<file path="config.mk">
export PLATFORM = asap7
export DESIGN_NAME = coupling_array_sequencer
export DESIGN_NICKNAME = d
export VERILOG_FILES = /design/src/rtl/coupling_array_sequencer.sv
export SDC_FILE = /design/constraint.sdc
export NUM_CORES = 1
export LEC_CHECK = 0
export BUFFER_PORTS_ARGS = -buffer_cell BUFx3_ASAP7_75t_R
export CORE_MARGIN = 0.5
export CORE_UTILIZATION = 64
export CORNER = BC
export CTS_BUF_LIST = BUFx2_ASAP7_75t_R
export DETAILED_ROUTE_END_ITERATION = 16
export GPL_TIMING_DRIVEN = 0
export PLACE_DENSITY = 0.95
export SYNTH_ARGS = -nofsm -noshare
export SYNTH_HDL_FRONTEND = slang
export SYNTH_SLANG_ARGS = --single-unit
</file>
<file path="constraint.sdc">
# times in ps, capacitances in fF
create_clock -name clk -period 665 [get_ports clk]
set_clock_uncertainty 10 [all_clocks]
set_input_delay 33.25 -clock clk [delete_from_list [all_inputs] [get_ports clk]]
set_output_delay 33.25 -clock clk [all_outputs]
set_load 3 [all_outputs]
</file>
<file path="src/rtl/coupling_array_sequencer.sv">
// coupling_array_sequencer: loads one coupling weight per cell of an N x N
// ring-oscillator array, holds the array disabled while it settles, enables
// it for a programmed window, then captures the synchronized phases.
// Optional feature macro: WEIGHT_CLAMP_EN (clamp out-of-range weights, flag err).
// Ports:
//   clk, rst_n         clock, asynchronous active-low reset
//   start, run_cycles  job trigger and oscillation window length
//   wr_valid/wr_ready  weight stream handshake, wr_data = weight of next cell
//   weights            registered weight bus, cell k at [k*WW +: WW]
//   osc_en, osc_phase  oscillator enable out, raw oscillator phases in
//   spins, spins_valid captured phases and one-cycle update pulse
//   busy, err          job in progress, sticky out-of-range weight flag
module coupling_array_sequencer #(
    parameter int N             = 4,
    parameter int NUM_WEIGHTS   = 5,
    parameter int WW            = $clog2(NUM_WEIGHTS),
    parameter int SETTLE_CYCLES = 4
) (
    input  logic              clk,
    input  logic              rst_n,
    input  logic              start,
    input  logic [15:0]       run_cycles,
    input  logic              wr_valid,
    input  logic [WW-1:0]     wr_data,
    output logic              wr_ready,
    output logic [N*N*WW-1:0] weights,
    output logic              osc_en,
    input  logic [N-1:0]      osc_phase,
    output logic [N-1:0]      spins,
    output logic              spins_valid,
    output logic              busy,
    output logic              err
);

    localparam int CELLS = N * N;
    localparam int CW    = (CELLS > 1) ? $clog2(CELLS) : 1;

    typedef enum logic [2:0] {
        S_IDLE,
        S_LOAD,
        S_SETTLE,
        S_RUN,
        S_SYNC,
        S_DONE
    } state_t;

    state_t         r_state;
    state_t         w_next;
    logic [CW-1:0]  r_cnt;
    logic [15:0]    r_tmr;
    logic [15:0]    r_run_len;
    logic [WW-1:0]  r_w [CELLS];
    logic [N-1:0]   r_sync1;
    logic [N-1:0]   r_sync2;
    logic [N-1:0]   r_spins;
    logic           r_spins_valid;
    logic [WW-1:0]  w_wdata;
    logic           w_hs;
    logic           w_last;
    logic           w_tmr_zero;
    logic           w_accept;

    assign w_accept   = (r_state == S_IDLE) && start;
    assign w_hs       = wr_valid && (r_state == S_LOAD);
    assign w_last     = (r_cnt == CW'(CELLS - 1));
    assign w_tmr_zero = (r_tmr == 16'd0);

    // Outputs decode straight from the state register so that an
    // asynchronous reset drops osc_en without waiting for a clock edge.
    assign wr_ready    = (r_state == S_LOAD);
    assign osc_en      = (r_state == S_RUN);
    assign busy        = (r_state != S_IDLE);
    assign spins       = r_spins;
    assign spins_valid = r_spins_valid;

`ifdef WEIGHT_CLAMP_EN
    logic w_oor;
    logic r_err;

    assign w_oor   = (int'(wr_data) >= NUM_WEIGHTS);
    assign w_wdata = w_oor ? WW'(NUM_WEIGHTS - 1) : wr_data;
    assign err     = r_err;

    always_ff @(posedge clk or negedge rst_n) begin
        if (!rst_n) begin
            r_err <= 1'b0;
        end else if (w_accept) begin
            r_err <= 1'b0;
        end else if (w_hs && w_oor) begin
            r_err <= 1'b1;
        end
    end
`else
    assign w_wdata = wr_data;
    assign err     = 1'b0;
`endif

    always_ff @(posedge clk or negedge rst_n) begin
        if (!rst_n) begin
            r_state <= S_IDLE;
        end else begin
            r_state <= w_next;
        end
    end

    always_comb begin
        w_next = r_state;
        unique case (r_state)
            S_IDLE:   if (start) w_next = S_LOAD;
            S_LOAD:   if (w_hs && w_last) w_next = S_SETTLE;
            S_SETTLE: if (w_tmr_zero) w_next = S_RUN;
            S_RUN:    if (w_tmr_zero) w_next = S_SYNC;
            S_SYNC:   if (w_tmr_zero) w_next = S_DONE;
            S_DONE:   w_next = S_IDLE;
            default:  w_next = S_IDLE;
        endcase
    end

    // r_tmr holds "cycles left in this state minus one", reloaded on
    // every transition into a timed state.
    always_ff @(posedge clk or negedge rst_n) begin
        if (!rst_n) begin
            r_cnt         <= '0;
            r_tmr         <= '0;
            r_run_len     <= 16'd1;
            r_spins       <= '0;
            r_spins_valid <= 1'b0;
            for (int k = 0; k < CELLS; k++) begin
                r_w[k] <= '0;
            end
        end else begin
            r_spins_valid <= 1'b0;
            unique case (r_state)
                S_IDLE: begin
                    if (start) begin
                        r_cnt     <= '0;
                        r_run_len <= (run_cycles == 16'd0) ? 16'd1 : run_cycles;
                    end
                end
                S_LOAD: begin
                    if (w_hs) begin
                        r_w[r_cnt] <= w_wdata;
                        r_cnt      <= r_cnt + 1'b1;
                        if (w_last) r_tmr <= 16'(SETTLE_CYCLES - 1);
                    end
                end
                S_SETTLE: r_tmr <= w_tmr_zero ? r_run_len - 16'd1 : r_tmr - 16'd1;
                S_RUN:    r_tmr <= w_tmr_zero ? 16'd1 : r_tmr - 16'd1;
                S_SYNC: begin
                    if (w_tmr_zero) begin
                        r_spins       <= r_sync2;
                        r_spins_valid <= 1'b1;
                    end else begin
                        r_tmr <= r_tmr - 16'd1;
                    end
                end
                default: ;
            endcase
        end
    end

    // Free-running 2-flop synchronizer for the asynchronous phases.
    always_ff @(posedge clk or negedge rst_n) begin
        if (!rst_n) begin
            r_sync1 <= '0;
            r_sync2 <= '0;
        end else begin
            r_sync1 <= osc_phase;
            r_sync2 <= r_sync1;
        end
    end

    always_comb begin
        weights = '0;
        for (int k = 0; k < CELLS; k++) begin
            weights[k*WW +: WW] = r_w[k];
        end
    end

endmodule

</file>
# Word level (Yosys, flattened, before mapping)
# Index checks and enable logic that the tools add are counted.
[word_totals]
register_bits = 100
inputBits = 27
wordCells = 79
[op_classes]
n_addsub = 3
n_lt_le_gt_ge = 2
eq_ne = 13
n_mux = 21
bitwise_logic = 1
n_reduce_logical = 15
[op_table]
columns = ["operator", "n"]
rows = [
  ["$mux 16", 6],
  ["$pmux 16 s4", 1],
  ["$bwmux 48", 1],
  ["$logic_not 16->1", 2],
  ["$sub 16x1->16 const B", 2],
  ["$mux 3", 6],
  ["$pmux 3 s5", 1],
  ["$demux 3 s4", 1],
  ["$mux 4", 2],
  ["$ne 2x1->1 const B", 4],
  ["$ne 2x2->1 const B", 4],
  ["$pmux 4 s2", 1],
  ["$eq 3x2->1 const B", 2],
  ["$reduce_and 2->1", 3],
  ["$ge 5x5->1 const B", 1],
  ["$lt 5x1->1 const B", 1],
  ["$not 4->5", 1],
  ["$reduce_and 5->1", 1],
  ["$add 4x1->4 const B", 1],
  ["$eq 4x4->1 const B", 1],
  ["$reduce_and 4->1", 1],
  ["$reduce_bool 4->1", 1],
  ["$eq 3x1->1 const B", 1],
  ["$eq 3x3->1 const B", 1],
  ["6 further kinds", 9],
]

# Longest topological paths before layout
# Gate-level depths: netlist of run 1.
[logic_depth]
depth_word = 6
mapped_depth = 9
mapped_depth_nobuf = 6

# Worst setup path before layout of run 1
# Ideal clock, no wire load.
[synth_timing]
kind = "flip-flop to flip-flop"
startpoint = "register r_tmr[0]"
endpoint = "register r_tmr[13]"
setup_ps = 14.5
t_arrival_ps = 218.1
slack_ps = 422.4
path_stages_with_launch = 9
n_path_buf = 2
synth_period_minus_slack_ps = 242.6
path_cell_list = "DFFASRHQNx1 -> AND4x1 -> BUFx6f -> AND4x1 -> BUFx6f -> AND3x4 -> AND4x2 -> XNOR2x1 -> AND2x4"
[synth_via]
elab_chain_cells = 3
elab_cells_between_ends = 8
classes_between = "1 x add/sub; 1 x eq/ne; 4 x mux; 2 x reduce/logical"
[synth_lines]
columns = ["element", "line", "source"]
rows = [
  ["from (decl)", "50", "logic [15:0] r_tmr;"],
  ["from (signal assigned)", "144", "if (w_last) r_tmr <= 16'(SETTLE_CYCLES - 1);"],
  ["from (signal assigned)", "147", "S_SETTLE: r_tmr <= w_tmr_zero ? r_run_len - 16'd1 : r_tmr - 16'd1;"],
  ["from (signal assigned)", "148", "S_RUN: r_tmr <= w_tmr_zero ? 16'd1 : r_tmr - 16'd1;"],
  ["$sub 16x1->16 or $logic_not 16->1 (tied branches)", "--", ""],
  ["$mux 16 (tied with other cells)", "150", "if (w_tmr_zero) begin"],
  ["$pmux 16 s4 or $reduce_and 4->1 (tied branches)", "--", ""],
]
# Parallel ways exist; a longest one is shown, timed or not. The select of a mux whose other input is x is not followed.
# A chain may end at the register's enable or synchronous reset.

# Worst setup path after layout of run 1
# Ends and elaborated chain as after synthesis.

==> flow_summary.json, run 1 <==
{
  "power_mw": 0.3091,
  "worst_ep_required_time_ps": 695,
  "grt_util_all_layers": 0.1406,
  "grt_pass1_wl_mm": 2.533,
  "r2r-end": "r_tmr[13]",
  "hold_class": "primary input to flop",
  "fp.dieW_um": 11.94,
  "pwr-share-comb": 0.093,
  "ys_types": 38,
  "path_clk_slew_ps": 33,
  "wirelength_mm": 1.582,
  "critPathTopFamily": "simple AND/OR/NAND/NOR gates",
  "fin_area_um2": 96.13,
  "cp.arrival_ps": 286,
  "synth_compound_area_frac": 0.1667,
  "fin_crit_ps": 256.2,
  "ctsLongestPathBuffers": 2,
  "seqPwrFrac": 0.575,
  "ys.flop_type": "DFFASRHQNx1",
  "antenna_left": 0,
  "core-area_um2": 117.2,
  "synth_comb_area_leader": "simple AND/OR/NAND/NOR gates",
  "grt_overflow": 0,
  "p_int_mw": 0.2168,
  "syn_area_um2": 76.62,
  "hold_viol": 0,
  "area_growth_pct": 25.46,
  "slowest_delay_ps": 61,
  "wl_per_cell_um": 1.820,
  "drc": 0,
  "finalMaxSlewViolations": 0,
  "startpoint_type": "flop",
  "die_area_um2": 142.6,
  "yosysSeqAreaShare": 0.4948,
  "placementRows": 40,
  "crit_buf_inv": 2,
  "die_h_um": 11.94,
  "routed-via-count": 5872,
  "cellLeakagePower_nw": 61.47,
  "dr.pass1.iters": 4,
  "synthSimpleGateAreaFrac": 0.2126,
  "holdPathStages": 4,
  "worstSetupEndpointType": "flop",
  "r2r-start": "r_tmr[0]",
  "fin_crit_sh": 0.3853,
  "worst-r2r-cell-count": 8,
  "synth_xor_area_frac": 0.04872,
  "synth_fa_ha_area_frac": 0,
  "ff2ff_setup_slack_ps": 409,
  "fill_cells": 499,
  "mostFrequentLayoutCells": "DFFASRHQNx1 (100), TIEHIx1 (100), BUFx3 (85)",
  "switching_share": 0.2983,
  "cts_made_buffers": 9,
  "grt_pass1_vias": 5498,
  "placed_area_um2": 90.78,
  "drt-vias-per-instance": 6.757,
  "dr.first_iter.drc_count": 136,
  "yosys_warnings": 1,
  "max-cap-violations": 0,
  "cp-endpoint": "r_tmr[13]",
  "routabilityCongestion": 0.5545,
  "cts_tree": "built",
  "slowest_stage": "DFFASRHQNx1",
  "pwr-share-clk": 0.332,
  "fin_nets": 811,
  "path_cells": "AND4x1 > BUFx6f > AND4x1 > BUFx6f > AND3x4 > AND4x2 > XNOR2x1 > AND2x4",
  "portBuffers": 82,
  "peakVddDrop_uv": 2324,
  "synthArstFlopShare": 1.000,
  "path_max_fanout": 9,
  "clk_latency_ps": 52,
  "htreeDepth": 3,
  "dp_hpwl_mm": 1.065,
  "antenna_cells": 0,
  "power_density_nw_per_um2": 3215,
  "drive_gt1_frac": 0.3295,
  "max_freq_mhz": 3903,
  "report.final.setup_viol": 0,
  "rsz0062_at_grt": "no",
  "crit_cells": 8,
  "cts.sinks": 100,
  "io_pins": 84,
  "worst_slew_pin_slew_ps": 146.0,
  "avgSynthCellArea_um2": 0.1435,
  "cts_resized": 0,
  "path_class": "flop to flop",
  "fin_tns_setup_ps": 0,
  "power_switching_mw": 0.09220,
  "cts_root_buf": "BUFx2",
  "syn_inst": 534,
  "crit_start": "r_tmr[0]",
  "grt_max_degree": 59,
  "max_slew_margin": 0.5439,
  "status": "finished, final reports clean",
  "start_util": 0.6536,
  "cts_setup_buffers": 0,
  "synth-seq-cells": 100
}
==> tightest hold or removal path, cell delays in order <==
cell and delay, ps:
BUFx2 10, BUFx2 12, BUFx3 11, BUFx2 12
==> metal layers <==
metal | up-vias | wire length (um) | track usage
M1 | 2149 | - | -
M2 | 3128 | 482 | 0.3237
M3 | 519 | 844 | 0.2997
M4 | 76 | 210 | 0.03486
M5 | 0 | 44 | 0.03417
M6 | 0 | 0 | 0
M7 | - | 0 | 0
==> per-stage QoR <==
stage	util	cells	hold WS (ps)	setup WS [ps]
2_1_floorplan	-	633	-2.542	422.4
3_3_place_gp	0.7716	795	21.30	417.5
3_5_place_dp	0.7744	796	21.72	415.4
4_1_cts	0.8169	864	1.119	409.4
5_1_grt	0.8200	869	0.3725	403.3
6_report	0.8200	869	4.699	408.8
==> flip-flops by register name, indices dropped and copies added, names as in the netlist <==
register / count
r_cnt: 4
r_run_len: 16
r_state: 3
r_sync1: 4
r_sync2: 4
r_tmr: 16
spins: 4
spins_valid: 1
weights: 48
==> cell usage after synthesis, drive strengths merged, types with 2 or more instances <==
master     count  area, um^2
DFFASRHQN    100       37.91
AO21          84       7.348
INV           78       3.426
NOR2          61       5.395
AND3          26       2.391
BUF           25       2.406
AND4          24       2.479
AND2          23       2.129
OA21          21       2.143
NAND2         20       1.750
XNOR2         17       2.756
AOI21          9       1.050
AO32           7      0.8165
OR2            6      0.5249
XOR2           6      0.9769
OR3            5      0.4374
OA211          3      0.3499
OAI21          3      0.3499
OR4            3      0.3062
OR5            3      0.3499
AND5           2      0.2333
AOI22          2      0.2916
==> logic make-up after synthesis <==
logic type / Yosys count
compound gates: 132
flops: 100
xor+xnor: 23
other cells: 2
simple gates: 174
buf+inv: 103
==> final cells by class <==
cell class / count / area (um^2) / area share
inverter: 78 / 3.426 / 0.03564
timing repair buffer: 140 / 11.65 / 0.1212
tie: 101 / 4.418 / 0.04596
sequential: 100 / 37.91 / 0.3944
multi-input combinational: 329 / 32.79 / 0.3411
clock inverter: 4 / 0.3208 / 0.003337
clock buffer: 12 / 0.8748 / 0.009101
tap: 80 / 2.333 / 0.02427
buffer: 25 / 2.406 / 0.02503
==> power by group through the flow <==
stage	logic [mW]	clock network (mW)	registers [mW]
6_report	0.0286	0.103	0.178
5_1_grt	0.0301	0.110	0.178
4_1_cts	0.0273	0.103	0.178
3_5_place_dp	0.0205	0	0.183
3_3_place_gp	0.0195	0	0.184
2_1_floorplan	0.00842	0	0.183
==> worst min path at each step <==
| stage | start | to |
|---|---|---|
| global route | run_cycles[7] | r_run_len[7] |
| global placement | r_sync1[1] | r_sync2[1] |
| detailed placement | r_sync1[3] | r_sync2[3] |
| floorplan | rst_n | r_run_len[0] |
| finish | osc_phase[1] | r_sync1[1] |
| CTS | wr_data[2] | weights[32] |
==> what timing repair did <==
| item | CTS | global route |
|---|---|---|
| hold buffers | 52 | 5 |
| hold endpoints to repair | 80 | 6 |
| endpoints found under the setup margin | 0 | 0 |
(Power assumes the default switching activity.)
==> run 2, diff against run 1 <==
--- a/config.mk
+++ b/config.mk
@@ -7,12 +7,12 @@
 export LEC_CHECK = 0
 export BUFFER_PORTS_ARGS = -buffer_cell BUFx3_ASAP7_75t_R
 export CORE_MARGIN = 0.5
-export CORE_UTILIZATION = 64
+export CORE_UTILIZATION = 54
 export CORNER = BC
 export CTS_BUF_LIST = BUFx2_ASAP7_75t_R
 export DETAILED_ROUTE_END_ITERATION = 16
 export GPL_TIMING_DRIVEN = 0
-export PLACE_DENSITY = 0.95
+export PLACE_DENSITY = 0.86
 export SYNTH_ARGS = -nofsm -noshare
 export SYNTH_HDL_FRONTEND = slang
 export SYNTH_SLANG_ARGS = --single-unit
==> constraint.sdc (replaced) <==
# times in ps, capacitances in fF
create_clock -name clk -period 210 [get_ports clk]
set_clock_uncertainty 10 [all_clocks]
set_input_delay 10.5 -clock clk [delete_from_list [all_inputs] [get_ports clk]]
set_output_delay 10.5 -clock clk [all_outputs]
set_load 3 [all_outputs]
==> flow_summary.json, run 2 (same netlist as run 1, synthesis figures left out) <==
{
  "grt_pass1_vias": 6010,
  "path_clk_slew_ps": 36,
  "report.final.setup_viol": 25,
  "cts_made_buffers": 9,
  "placementRows": 43,
  "drt-vias-per-instance": 6.691,
  "routed-via-count": 6517,
  "core-area_um2": 137.3,
  "post-route-util": 0.7745,
  "max-cap-violations": 0,
  "largest_reg_flops": 48,
  "die_area_um2": 166.7,
  "fin_ws_ps": -22.22,
  "path_max_fanout": 4,
  "switching_share": 0.3007,
  "pre_cts_ws_ps": -38.36,
  "cp.arrival_ps": 261,
  "die_h_um": 12.91,
  "seq_area_um2": 37.91,
  "dr.first_iter.drc_count": 165,
  "final_common_cell": "BUFx3",
  "area_growth_pct": 38.78,
  "dp_hpwl_mm": 1.087,
  "grt_pass1_wl_mm": 2.853,
  "status": "complete, but fails checks",
  "seqPwrFrac": 0.569,
  "cellLeakagePower_nw": 73.94,
  "fin_nets": 911,
  "max_slew_margin": 0.4909,
  "power_density_nw_per_um2": 9318,
  "cts_root_buf": "BUFx2",
  "drive_gt1_frac": 0.4302,
  "ctsLongestPathBuffers": 2,
  "antenna_left": 0,
  "fp.dieW_um": 12.91,
  "dr.pass1.iters": 4,
  "wirelength_mm": 1.888,
  "start_util": 0.5580,
  "fill_cells": 548,
  "antenna_cells": 0,
  "mostFrequentLayoutCells": "BUFx3 (139), BUFx2 (119), DFFASRHQNx1 (100), TIEHIx1 (100), AO21x1 (84)",
  "hold_viol": 0,
  "drc": 0,
  "htreeDepth": 3,
  "peakVddDrop_uv": 5037,
  "grt_max_degree": 52,
  "multi_input_area_um2": 34.09,
  "worst_ep_required_time_ps": 239,
  "hold_slack_ps": 3.136,
  "portBuffers": 82,
  "wl_per_cell_um": 1.938,
  "rsz0062_at_grt": "yes",
  "power_switching_mw": 0.2979,
  "cts.sinks": 100,
  "fin_tns_setup_ps": -296.7,
  "fin_crit_sh": 1.106,
  "startpoint_type": "flop",
  "max_freq_mhz": 4306,
  "hold_class": "primary input to flop",
  "power_mw": 0.9908,
  "pwr-share-clk": 0.321,
  "path_class": "flop to flop",
  "p_int_mw": 0.6928,
  "grt_overflow": 0,
  "pwr-share-comb": 0.110,
  "worst_slew_pin_slew_ps": 162.9,
  "violations": "negative setup slack",
  "finalMaxSlewViolations": 0,
  "fin_crit_ps": 232.2,
  "clk_latency_ps": 52,
  "cts_tree": "built",
  "io_pins": 84,
  "grt_util_all_layers": 0.1349,
  "worstSetupEndpointType": "flop",
  "routabilityCongestion": 0.5356
}
run 2: changes by cell type in the layout (fill, tap and decap cells not counted), sizes merged:
cell	delta
BUF	+99
run 2: power by group through the flow:
stage	combinational [mW]	clock, mW	sequential (mW)
after global placement	0.0619	0	0.583
after floorplan	0.0266	0	0.580
after detailed placement	0.0653	0	0.581
after global routing	0.115	0.339	0.564
final	0.109	0.318	0.563
after CTS	0.103	0.318	0.563
run 2: final timing paths:
kind,startpoint,endpoint,slack (ps),cells after the start
min reg2reg,r_sync1[3],r_sync2[3],21,1
max,r_cnt[0],r_tmr[7],-22,8
min,wr_data[0],weights[18],3,5
max in group asynchronous,rst_n,weights[44],120,6
max reg2reg,r_cnt[0],r_tmr[7],-22,8
min in group asynchronous,rst_n,r_run_len[3],11,7
run 2: repair_timing:
| item | CTS | global route |
|---|---|---|
| endpoints found under the setup margin | 57 | 63 |
| resized for setup | 22 | 24 |
| hold endpoints to repair | 118 | 10 |
| cloned | 1 | 0 |
| pin swaps | 13 | 20 |
| setup buffers | 31 | 26 |
| hold buffers | 99 | 4 |
run 2: final cells by class:
cell class              count  share of cell area
clock buffers              11            0.007541
repair buffers            244              0.1918
multi-input cells         329              0.3206
tie cells                 101             0.04155
flip-flops and latches    100              0.3565
clock inverters             4            0.002879
plain buffers              21             0.02262
inverters                  78             0.03291
well taps                  86             0.02358
run 2: metrics by stage:
stage          std cells  instance area, um^2
2_1_floorplan        633                81.20
3_3_place_gp         801                90.88
3_5_place_dp         802                91.20
4_1_cts              946                103.3
5_1_grt              974                106.3
6_report             974                106.3
run 2: critical path: stages (launching register included):
cell and delay [ps]:
DFFASRHQNx1 49, BUFx6f 16, OR2x2 15, OR5x1 33, BUFx6f 17, NAND3x2 15, AND4x1 27, XNOR2x1 17
OA21x2 17
run 2: metal layers:
metal | GRT usage | vias up | wire [um]
M7 | 0 | - | 0
M6 | 0 | 0 | 0
M5 | 0.04808 | 2 | 82
M4 | 0.02568 | 92 | 225
M3 | 0.2963 | 612 | 1024
M2 | 0.2886 | 3462 | 555
M1 | - | 2349 | -
==> run 3, diff against run 2 <==
--- a/config.mk
+++ b/config.mk
@@ -13,6 +13,7 @@
 export DETAILED_ROUTE_END_ITERATION = 16
 export GPL_TIMING_DRIVEN = 0
 export PLACE_DENSITY = 0.86
+export SETUP_SLACK_MARGIN = 2.0
 export SYNTH_ARGS = -nofsm -noshare
 export SYNTH_HDL_FRONTEND = slang
 export SYNTH_SLANG_ARGS = --single-unit
==> flow_summary.json, run 3 (same netlist as run 1, synthesis figures left out) <==
{
  "status": "complete, but fails checks",
  "violations": "negative setup slack",
  "max_slew_margin": 0.7236,
  "slowest_stage": "DFFASRHQNx1",
  "slowest_delay_ps": 48,
  "hold_slack_ps": 4.044,
  "dp_hpwl_mm": 1.091,
  "finalMaxSlewViolations": 0,
  "hold_viol": 0,
  "antenna_left": 0,
  "fin_crit_ps": 234.7,
  "fin_crit_sh": 1.117,
  "start_util": 0.5580,
  "grt_pass1_vias": 5910,
  "max_freq_mhz": 4261,
  "fin_ws_ps": -24.67,
  "cp.arrival_ps": 262,
  "largest_reg_flops": 48,
  "power_density_nw_per_um2": 9327,
  "ctsLongestPathBuffers": 2,
  "fp.dieW_um": 12.91,
  "worst_ep_required_time_ps": 237,
  "fin_nets": 908,
  "max-cap-violations": 0,
  "mostFrequentLayoutCells": "BUFx3 (132), BUFx2 (118), DFFASRHQNx1 (100), TIEHIx1 (100), AO21x1 (84)",
  "grt_overflow": 0,
  "wirelength_mm": 1.912,
  "drt-vias-per-instance": 6.655,
  "peakVddDrop_uv": 4677,
  "final_common_cell": "BUFx3",
  "wl_m3_mm": 1.022,
  "cts_tree": "built",
  "place_inst": 803,
  "rsz0062_at_grt": "yes",
  "startpoint_type": "flop",
  "path_max_fanout": 3,
  "drc": 0,
  "placementRows": 43,
  "cellLeakagePower_nw": 73.95,
  "cts_root_buf": "BUFx2",
  "report.final.setup_viol": 38,
  "drive_gt1_frac": 0.4237,
  "htreeDepth": 3,
  "clk_latency_ps": 53,
  "cts_made_buffers": 9,
  "final_cells": 971,
  "crit_path_frequent_cell": "BUFx6f",
  "path_clk_slew_ps": 34,
  "core-area_um2": 137.3,
  "wl_m4_um": 230,
  "grt_max_degree": 61,
  "die_area_um2": 166.7,
  "dr.first_iter.drc_count": 130,
  "path_cells": "BUFx6f > OR2x2 > OR5x1 > BUFx6f > NAND3x2 > AND4x2 > XNOR2x1 > AND2x4",
  "portBuffers": 82,
  "wl_per_cell_um": 1.969,
  "cts.sinks": 100,
  "dr.pass1.iters": 4,
  "io_pins": 84,
  "hold_class": "primary input to flop",
  "area_growth_pct": 39.01,
  "routabilityCongestion": 0.5373,
  "wl_m2_um": 582,
  "worst_slew_pin_slew_ps": 88.45,
  "grt_util_all_layers": 0.1364,
  "routed-via-count": 6462,
  "path_class": "flop to flop",
  "antenna_cells": 0,
  "die_h_um": 12.91,
  "grt_pass1_wl_mm": 2.860,
  "worstSetupEndpointType": "flop"
}
-- run 3: cell types whose count changed in the layout (fill, tap and decap cells not counted), moves of 2 or more --
cell,before,now
NAND2x1,17,19
NAND2x2,3,1
INVx3,0,2
BUFx3,139,132
AND2x4,4,7
AND2x2,19,16
BUFx6f,16,19
INVx4,2,0
-- run 3: metal layers --
layer  track usage  share of wire
M7               0              0
M3          0.2961           0.53
M6               0              0
M4         0.03005           0.12
M5         0.04327          0.040
M2          0.2973           0.30
-- run 3: worst max-delay path, delay by kind of cell (launching register included) --
kind / cells / cell delay (ps)
flops: 1 / 48
xor+xnor: 1 / 17
buf+inv: 2 / 33
simple gates: 5 / 111
-- run 3: worst paths after layout --
check,start,to,slack (ps),cells after the start
max,r_cnt[0],r_tmr[13],-25,8
min,osc_phase[2],r_sync1[2],4,6
max reg2reg,r_cnt[0],r_tmr[13],-25,8
min reg2reg,r_sync1[3],r_sync2[3],20,1
max in group asynchronous,rst_n,weights[33],119,8
min in group asynchronous,rst_n,r_run_len[12],9,7
-- run 3: power by group --
group	internal (mW)	leakage [nW]	total (mW)	switching (mW)
sequential	0.561	12.3	0.563	0.00201
combinational	0.0541	61.0	0.114	0.0594
clock	0.0761	0.663	0.317	0.241
total	0.691	73.9	0.993	0.303
-- run 3: layout make-up --
type                            instances  area, um^2
Clock inverter                          5      0.3499
Tap cell                               86       2.508
Multi-Input combinational cell        329       34.03
Timing Repair Buffer                  238       20.25
Sequential cell                       100       37.91
Clock buffer                           10      0.7290
Buffer                                 24       2.843
Tie cell                              101       4.418
Inverter                               78       3.470
Fill cell                             555       30.79
-- run 3: timing repair --
item | in CTS | in global routing
setup buffers | 26 | 23
gates resized for setup | 22 | 27
cloned | 1 | 1
hold buffers | 100 | 3
hold endpoints to repair | 169 | 9
pin swaps | 14 | 19
setup endpoints to repair | 60 | 83
-- run 3: through the flow --
step                area [um^2]  setup TNS (ps)    util  worst slack (ps)  power, mW
detailed placement        91.72          -548.7  0.6680            -37.51     0.6482
CTS                       103.1          -308.2  0.7510            -23.72     0.9846
global placement          91.08          -448.9  0.6634            -34.96     0.6445
floorplan                 81.40          -188.9       -            -29.86     0.6071
global route              106.5          -536.7  0.7757            -28.23      1.020
finish                    106.5          -365.3  0.7757            -24.67     0.9934
